$ cat config.mk
export PLATFORM = asap7
export DESIGN_NAME = wb_frame_fetch
export DESIGN_NICKNAME = d
export VERILOG_FILES = /design/src/rtl/wb_frame_fetch_pkg.sv /design/src/rtl/wb_fetch_fifo.sv /design/src/rtl/wb_frame_fetch.sv
export SDC_FILE = /design/constraint.sdc
export NUM_CORES = 1
export LEC_CHECK = 0
export BUFFER_PORTS_ARGS = -buffer_cell BUFx2_ASAP7_75t_R
export CAP_MARGIN = 20
export CORE_UTILIZATION = 41
export CORNER = BC
export CTS_BUF_LIST = BUFx8_ASAP7_75t_R
export CTS_CLUSTER_DIAMETER = 10
export DETAILED_ROUTE_END_ITERATION = 6
export GPL_TIMING_DRIVEN = 0
export PLACE_DENSITY = 0.56
export SETUP_SLACK_MARGIN = 20.0
export SLEW_MARGIN = 10
export SYNTH_ARGS = -nofsm -noshare
export SYNTH_HDL_FRONTEND = slang
export SYNTH_SLANG_ARGS = --single-unit
export TNS_END_PERCENT = 50
$ cat constraint.sdc
# times in ps, capacitances in fF
create_clock -name clk -period 403 [get_ports clk]
set_clock_uncertainty 10 [all_clocks]
set_input_delay 120.9 -clock clk [delete_from_list [all_inputs] [get_ports clk]]
set_output_delay 120.9 -clock clk [all_outputs]
set_load 0.5 [all_outputs]
$ cat src/rtl/wb_frame_fetch_pkg.sv
// Shared types for the Wishbone frame fetcher: FSM state encoding and address helpers.
package wb_frame_fetch_pkg;

    typedef enum logic [1:0] {
        ST_IDLE = 2'd0,
        ST_REQ  = 2'd1,
        ST_GAP  = 2'd2,
        ST_WAIT = 2'd3
    } fetch_state_t;

    localparam logic [31:0] WORD_BYTES = 32'd4;

    // Bus is word-wide; the byte offset of the start address is discarded.
    function automatic logic [31:0] word_align(input logic [31:0] a);
        return {a[31:2], 2'b00};
    endfunction

endpackage

$ cat src/rtl/wb_fetch_fifo.sv
// Synchronous 32-bit FIFO with count-based full/empty; head word is read straight from storage.
module wb_fetch_fifo #(
    parameter int aw = 4
) (
    input  logic        clk,
    input  logic        reset_n,
    input  logic        wr_en,
    input  logic [31:0] wr_dat,
    input  logic        rd_en,
    output logic [31:0] rd_dat,
    output logic        empty,
    output logic [aw:0] count
);
    localparam logic [aw:0] full_cnt = {1'b1, {aw{1'b0}}};

    logic [31:0]   mem [1 << aw];
    logic [aw-1:0] wr_ptr;
    logic [aw-1:0] rd_ptr;
    logic          do_wr;
    logic          do_rd;

    assign empty  = (count == '0);
    assign do_wr  = wr_en & (count != full_cnt);
    assign do_rd  = rd_en & ~empty;
    assign rd_dat = mem[rd_ptr];

    always_ff @(posedge clk) begin
        if (do_wr) mem[wr_ptr] <= wr_dat;
    end

    always_ff @(posedge clk or negedge reset_n) begin
        if (!reset_n) begin
            wr_ptr <= '0;
            rd_ptr <= '0;
            count  <= '0;
        end else begin
            if (do_wr) wr_ptr <= wr_ptr + 1'b1;
            if (do_rd) rd_ptr <= rd_ptr + 1'b1;
            case ({do_wr, do_rd})
                2'b10:   count <= count + 1'b1;
                2'b01:   count <= count - 1'b1;
                default: count <= count;
            endcase
        end
    end

endmodule

$ cat src/rtl/wb_frame_fetch.sv
// Wishbone classic read master: fetches len words from base_adr upward into a FIFO
// and streams them out on a valid/ready interface.
module wb_frame_fetch
    import wb_frame_fetch_pkg::*;
#(
    parameter int fifo_aw   = 4,
    parameter int len_width = 16
) (
    input  logic                 clk,
    input  logic                 reset_n,
    input  logic                 start,
    input  logic [31:0]          base_adr,
    input  logic [len_width-1:0] len,
    output logic                 busy,
    output logic                 done,
    output logic                 err,
    output logic [31:0]          wb_adr_o,
    output logic [31:0]          wb_dat_o,
    output logic [3:0]           wb_sel_o,
    output logic                 wb_we_o,
    output logic                 wb_cyc_o,
    output logic                 wb_stb_o,
    input  logic                 wb_ack_i,
    input  logic                 wb_err_i,
    input  logic                 wb_rty_i,
    input  logic [31:0]          wb_dat_i,
    output logic [31:0]          out_dat,
    output logic                 out_valid,
    input  logic                 out_ready
);
    localparam logic [fifo_aw:0] fifo_depth = {1'b1, {fifo_aw{1'b0}}};

    fetch_state_t         state;
    logic [31:0]          adr;
    logic [len_width-1:0] remaining;
    logic                 cyc;
    logic [fifo_aw:0]     fifo_count;
    logic                 fifo_empty;
    logic                 fifo_wr;
    logic                 room;

    assign room     = (fifo_count < fifo_depth);
    // cyc is only ever high in REQ, so it qualifies the termination inputs.
    assign fifo_wr  = cyc & wb_ack_i & ~wb_err_i;

    assign wb_adr_o  = adr;
    assign wb_dat_o  = 32'h0;
    assign wb_we_o   = 1'b0;
    assign wb_cyc_o  = cyc;
    assign wb_stb_o  = cyc;
    assign wb_sel_o  = cyc ? 4'hF : 4'h0;
    assign out_valid = ~fifo_empty;

    always_ff @(posedge clk or negedge reset_n) begin
        if (!reset_n) begin
            state     <= ST_IDLE;
            adr       <= '0;
            remaining <= '0;
            cyc       <= 1'b0;
            busy      <= 1'b0;
            done      <= 1'b0;
            err       <= 1'b0;
        end else begin
            done <= 1'b0;
            err  <= 1'b0;
            case (state)
                ST_IDLE: begin
                    if (start) begin
                        if (len != '0) begin
                            adr       <= word_align(base_adr);
                            remaining <= len;
                            busy      <= 1'b1;
                            state     <= ST_WAIT;
                        end else begin
                            done <= 1'b1;
                        end
                    end
                end
                ST_WAIT: begin
                    if (room) begin
                        cyc   <= 1'b1;
                        state <= ST_REQ;
                    end
                end
                ST_REQ: begin
                    if (wb_err_i) begin
                        cyc   <= 1'b0;
                        busy  <= 1'b0;
                        err   <= 1'b1;
                        state <= ST_IDLE;
                    end else if (wb_ack_i) begin
                        cyc       <= 1'b0;
                        adr       <= adr + WORD_BYTES;
                        remaining <= remaining - 1'b1;
                        if (remaining == len_width'(1)) begin
                            done  <= 1'b1;
                            busy  <= 1'b0;
                            state <= ST_IDLE;
                        end else begin
                            state <= ST_GAP;
                        end
                    end else if (wb_rty_i) begin
                        cyc   <= 1'b0;
                        state <= ST_GAP;
                    end
                end
                ST_GAP: begin
                    // The gap cycle doubles as the room check so a free FIFO sees one
                    // word per two clocks; only a full FIFO parks the FSM in WAIT.
                    if (room) begin
                        cyc   <= 1'b1;
                        state <= ST_REQ;
                    end else begin
                        state <= ST_WAIT;
                    end
                end
                default: state <= ST_IDLE;
            endcase
        end
    end

    wb_fetch_fifo #(
        .aw(fifo_aw)
    ) u_fifo (
        .clk    (clk),
        .reset_n(reset_n),
        .wr_en  (fifo_wr),
        .wr_dat (wb_dat_i),
        .rd_en  (out_ready),
        .rd_dat (out_dat),
        .empty  (fifo_empty),
        .count  (fifo_count)
    );

endmodule

**After elaboration in Yosys (flattened, before gate mapping)**

Memories as Yosys holds them, arrays and structs flattened.
Cells that the tools add are included.

- Logic and storage cells: 93
- Register bits: 67
- Memory bits (read-only): 0
- Bits in writable memories: 512
- Memories: 1
- Bits in latches: 0

Memory list:

| name | depth | width | rd ports | clocked after Yosys merged registers in | write ports | line | RTL |
|---|---|---|---|---|---|---|---|
| u_fifo.mem | 16 | 32 | 1 | 0 | 1 | wb_fetch_fifo.sv:16 | `logic [31:0] mem [1 << aw];` |

- $add $sub $neg: 6
- Multiplexer cells: 42
- Multipliers: 0
- Bitwise logic cells: 6
- Divide/modulo/power cells: 0
- Reduce and logical (&&, ||, !) cells: 11
- Shifts and indexed selects: 0
- Magnitude comparators: 1
- Equal/unequal tests: 16

Operator list:

| kind | number |
|---|---|
| $mux 32 | 4 |
| $mux 16 | 4 |
| $pmux 32 s2 | 1 |
| $add 32x3->32 const B | 1 |
| $pmux 16 s2 | 1 |
| $mux 1 | 18 |
| $eq 16x1->1 const B | 1 |
| $mux 2 | 8 |
| $reduce_bool 16->1 | 1 |
| $sub 16x1->16 const B | 1 |
| $ne 2x2->1 const B | 5 |
| $pmux 5 s2 | 1 |
| $reduce_and 5->1 | 2 |
| $add 4x1->4 const B | 2 |
| $pmux 2 s4 | 1 |
| $eq 2x2->1 const B | 3 |
| $ne 3x3->1 const B | 2 |
| $pmux 1 s2 | 3 |
| $reduce_bool 2->1 | 3 |
| $add 5x1->5 const B | 1 |
| $logic_not 5->1 | 1 |
| $lt 5x5->1 const B | 1 |
| $ne 5x5->1 const B | 1 |
| $sub 5x1->5 const B | 1 |
| other kinds (10) | 15 |

**Longest topological paths before layout**

- Depth after elaboration: 5
- Depth in mapped cells: 11
- Gate-level depth less buffers: 10

**Cells and area by module**

Synthesis repeated with hierarchy kept, for this count alone.

- Cells, all modules: 3112
- Area, all modules: 404.158 um^2

By module, submodules not included:

| module | cells each | area each (um^2) | instances |
|---|---|---|---|
| wb_fetch_fifo | 2705 | 352.034 | 1 |
| wb_frame_fetch | 407 | 52.124 | 1 |

**Worst setup path before layout**

OpenSTA, ideal clock, no wires.

- Path kind: input to register
- Start point: input port wb_ack_i
- End point: register u_fifo.count[3]
- Required time: 378.3 ps
- Arrival time: 327.0 ps
- Stages: 11
- Setup slack: 51.3 ps
- Setup time: 14.7 ps
- Path buffers: 1
- Path through: INVx1 -> OR3x1 -> BUFx2 -> OAI21x1 -> INVx1 -> FAx1 -> INVx1 -> FAx1 -> OR4x1 -> OA21x2 -> XOR2x2

- Cells in the longest elaborated chain, start to end: 5
- Elaborated cells on any way between the ends: 7
- Those cells by class: eq/ne: 2; mux: 1; bitwise: 3; reduce/logical: 1

RTL lines:

| item | line | RTL |
|---|---|---|
| start: declaration | wb_frame_fetch.sv:23 | `input logic wb_ack_i,` |
| $and 1x1->1 * (2 in series) | wb_frame_fetch.sv:44 | `assign fifo_wr = cyc & wb_ack_i & ~wb_err_i;` |
| $and 1x1->1 * | wb_fetch_fifo.sv:23 | `assign do_wr = wr_en & (count != full_cnt);` |
| $eq 2x1->1 / $eq 2x2->1 (equally long branches) | wb_fetch_fifo.sv:39 | `case ({do_wr, do_rd})` |
| $pmux 5 s2 / $reduce_bool 2->1 (equally long branches) | n/a |  |
| end signal: assignment | wb_fetch_fifo.sv:40 | `2'b10: count <= count + 1'b1;` |
| end signal: assignment | wb_fetch_fifo.sv:41 | `2'b01: count <= count - 1'b1;` |
| end signal: assignment | wb_fetch_fifo.sv:42 | `default: count <= count;` |
| end: declaration | wb_fetch_fifo.sv:12 | `output logic [aw:0] count` |

Mark *: on every way between the ends. The rest lies on a longest branch, timed or not.
A chain may end at the register's enable or synchronous reset.

**Final worst setup path**

- Start point: register u_fifo.rd_ptr[1]
- End point: output port out_dat[2]

- Cells in the longest elaborated chain, start to end: 1

RTL lines:

| item | line | RTL |
|---|---|---|
| start: declaration | wb_fetch_fifo.sv:18 | `logic [aw-1:0] rd_ptr;` |
| start signal: assignment | wb_fetch_fifo.sv:38 | `if (do_rd) rd_ptr <= rd_ptr + 1'b1;` |
| $mem_v2 16x32 | n/a |  |
| end: declaration | wb_frame_fetch.sv:27 | `output logic [31:0] out_dat,` |

Every way passes these cells.

==> impl_metrics.env <==
export IMPL_setup_tns_ps=-417
export IMPL_worstSetupPathType="flip-flop to primary output"
export IMPL_r2r_slack_ps=83
export IMPL_avgViaCountPerCell=8.23
export IMPL_grt_util_all_layers_pct=13.4
export IMPL_gp_congestion=0.620
export IMPL_cts_root_buf="BUFx8"
export IMPL_diodes=0
export IMPL_hold_ws_ps=30.1
export IMPL_wirelength_m2_um=5070
export IMPL_cts_tree="built"
export IMPL_htreeDepth=3
export IMPL_cpPeakStageDelay_ps=42
export IMPL_nNetsFinal=3714
export IMPL_worstSetupEndpointType="primary output"
export IMPL_rr_endpoint="u_fifo.count[3]$_DFFE_PN0P_"
export IMPL_overflow=0
export IMPL_cts_sinks=577
export IMPL_drc_errors=0
export IMPL_clock_fmax_ghz=2.38
export IMPL_cp_arrival_ps=290
export IMPL_drt_iter0_drc=642
export IMPL_num_vias=32600
export IMPL_cpMaxStageDelayCell="DFFASRHQNx1"
export IMPL_yosys_warnings=1
export IMPL_die_y_um=33.9
export IMPL_fp_dieW_um=33.9
export IMPL_finalCriticalPeriod_ps=421
export IMPL_rows=117
export IMPL_cpMostUsedCell="AO21x1"
export IMPL_area_growth_pct=12.4
export IMPL_hold_end="remaining[5]$_DFFE_PN0P_"
export IMPL_ir_worst_vdd_mv=9.82
export IMPL_post_drt_wl_per_cell_um=3.35
export IMPL_grt_max_degree=66
export IMPL_finalSetupViolCount=32
export IMPL_routed_wl_um=13300
export IMPL_ctsHoldBuffers=0
export IMPL_dr_wl_m4_um=1390
export IMPL_ys_top_cells_by_count="NAND2x1, OA21x2, DFFHQNx1"
export IMPL_finalCritPeriodShare_pct=104
export IMPL_rsz0062_at_grt="true"
export IMPL_required_ps=272
export IMPL_reg2reg_depth=11
export IMPL_drv_slew=0
export IMPL_yosysTopAreaCellShare_pct=35.8
export IMPL_path_max_fanout=10
export IMPL_synthCells=3285
export IMPL_yosys_register_bits=577
export IMPL_final_hold_viol_count=0
export IMPL_first_pass_iters=5
export IMPL_leakagePower_nw=292
export IMPL_ys_seq_area_share_pct=41.7
export IMPL_worstHoldPathType="flip-flop to flip-flop"
export IMPL_first_global_vias=28700
export IMPL_final_util_pct=46.6
export IMPL_clk_latency_ps=72
export IMPL_clockBufferDepth=3
export IMPL_dp_hpwl_um=9890
export IMPL_start_util_pct=41.5
export IMPL_core_um2=1000
export IMPL_dieArea_um2=1150
export IMPL_clkTransAtPathRegs_ps=12
export IMPL_hold_start="remaining[5]$_DFFE_PN0P_"
export IMPL_ios=194
export IMPL_async_flop_share_pct=11.3
export IMPL_numCtsBuffers=72
export IMPL_grt_pass1_wl_um=18400
export IMPL_layout_drive_gt1_share_pct=40.7
export IMPL_avgSynthCellArea_um2=0.127
export IMPL_drtAntennaViolNets=0
export IMPL_relSlewSlack_pct=79.2
export IMPL_startpoint_type="flip-flop"
export IMPL_reg2reg_from="u_fifo.count[2]$_DFFE_PN0P_"
export IMPL_power_mw=13.7
export IMPL_synth_area_um2=417
export IMPL_route_m3_wl_um=6270
export IMPL_yosys_top_cells_area="DFFHQNx1, NAND2x1, OA21x2, OA211x2, DFFASRHQNx1"
export IMPL_whs_path_depth=1
export IMPL_port_buffers=156
export IMPL_synth_most_common_cell="NAND2x1"
export IMPL_synth_distinct_cells=37
export IMPL_crit_chain="BUFx6f, BUFx6f, BUFx12f, OA211x2, AO21x1, AO21x1, AO21x1, BUFx3"
export IMPL_worst_slew_pin_slew_ps=66.5
export IMPL_power_density_nw_per_um2=29200
export IMPL_outcome="finished with violations"
export IMPL_maxCapViolations=0
export IMPL_yosysTopAreaCell="DFFHQNx1"
export IMPL_violations="setup timing"
export IMPL_setup_slack_ps=-17.5
export IMPL_synth_flop_cell="DFFHQNx1"
export IMPL_dp_slack_ps=-17.1
## layout by cell type, fill, tap and decap left out, types with 3 or more instances in the layout
| cell | n |
|---|---|
| OR3x1 | 129 |
| BUFx6f | 27 |
| OR2x2 | 19 |
| INVx1 | 306 |
| XNOR2x2 | 8 |
| NAND2x1 | 719 |
| AND5x1 | 3 |
| BUFx3 | 53 |
| OR5x1 | 6 |
| NOR3x1 | 3 |
| NOR2x1 | 6 |
| AO21x2 | 7 |
| BUFx12f | 22 |
| BUFx8 | 98 |
| AND3x1 | 58 |
| OA22x2 | 6 |
| INVx3 | 4 |
| AO22x1 | 4 |
| AO32x1 | 8 |
| DFFHQNx1 | 512 |
| BUFx4f | 17 |
| OA21x2 | 561 |
| AO21x1 | 96 |
| TIELOx1 | 35 |
| OR4x1 | 39 |
| DFFASRHQNx1 | 65 |
| OA211x2 | 243 |
| AND4x1 | 10 |
| INVx2 | 6 |
| OAI22x1 | 22 |
| OAI21x1 | 29 |
| BUFx2 | 379 |
| TIEHIx1 | 65 |
| AOI21x1 | 38 |
| AOI22x1 | 15 |
| AOI211x1 | 6 |
| AND2x2 | 37 |
| NAND3x1 | 3 |
## power by group
group	internal, mW	leakage, nW	switching, mW
Clock	1.11	15.6	0.831
Combinational	3.66	197	3.18
Sequential	4.04	78.9	0.838
Total	8.81	292	4.85
## timing repair
action / in CTS / in global routing
endpoints found under the setup margin: 32 / 32
pin swaps: 11 / 14
hold endpoints to repair: 0 / 0
setup buffers: 5 / 0
resized for setup: 213 / 26
cloned: 5 / 0
## cell families after synthesis
| logic type | share of synthesized area (%) |
|---|---|
| buffers and inverters | 8.96 |
| DFF | 41.7 |
| other | 0.0210 |
| AOI/OAI and AO/OA | 26.8 |
| adders and majority gates | 0.0980 |
| and+or+nand+nor | 22.1 |
| xor gates and xnor gates | 0.346 |
## worst max-delay path, delay by kind of cell, from the launching register on
kind / cells / cell delay, ps
AO/OA/AOI/OAI: 4 / 89
buffers and inverters: 4 / 71
flip-flops: 1 / 42
## registers in the layout, summed over array words and instances, names as in the netlist, 2 cells and up
signal / flops
u_fifo.mem: 512
wb_adr_o: 30
remaining: 16
u_fifo.count: 5
u_fifo.rd_ptr: 4
u_fifo.wr_ptr: 4
state: 2
## final cells by class
type	instances	area [um2]
plain buffers	332	30.7
clock buffers	98	17.1
clock inverters	26	1.37
fillers	5102	536
inverters	292	12.9
multi-input cells	2082	206
flip-flops and latches	577	174
well taps	293	8.54
tie cells	100	4.37
repair buffers	168	13.9
## per-stage QoR
step	instances	cell area, um2
2_1_floorplan	3383	421
3_3_place_gp	3832	441
3_5_place_dp	3832	441
4_1_cts	3966	467
5_1_grt	3968	468
6_report	3968	468
## worst max-delay path by stage
stage / from / endpoint / slack [ps] / cells past startpoint
3_5_place_dp: u_fifo.rd_ptr[0]$_DFFE_PN0P_ / out_dat[10] / -17 / 10
6_report: u_fifo.rd_ptr[1]$_DFFE_PN0P_ / out_dat[2] / -18 / 8
2_1_floorplan: wb_ack_i / u_fifo.count[3]$_DFFE_PN0P_ / 51 / 11
3_3_place_gp: u_fifo.rd_ptr[0]$_DFFE_PN0P_ / out_dat[10] / -14 / 10
4_1_cts: u_fifo.rd_ptr[0]$_DFFE_PN0P_ / out_dat[5] / -18 / 10
5_1_grt: u_fifo.rd_ptr[0]$_DFFE_PN0P_ / out_dat[22] / -24 / 9
## layer usage
metal | vias up | part of all wire [%] | track usage [%]
M7 | - | 0 | 0
M6 | 0 | 0.098 | 0.0696
M5 | 10 | 4.3 | 4.01
M4 | 362 | 10 | 3.61
M3 | 2342 | 47 | 26.7
M2 | 18400 | 38 | 31.4
M1 | 11500 | - | -
Power figures use the tool's default switching activity.
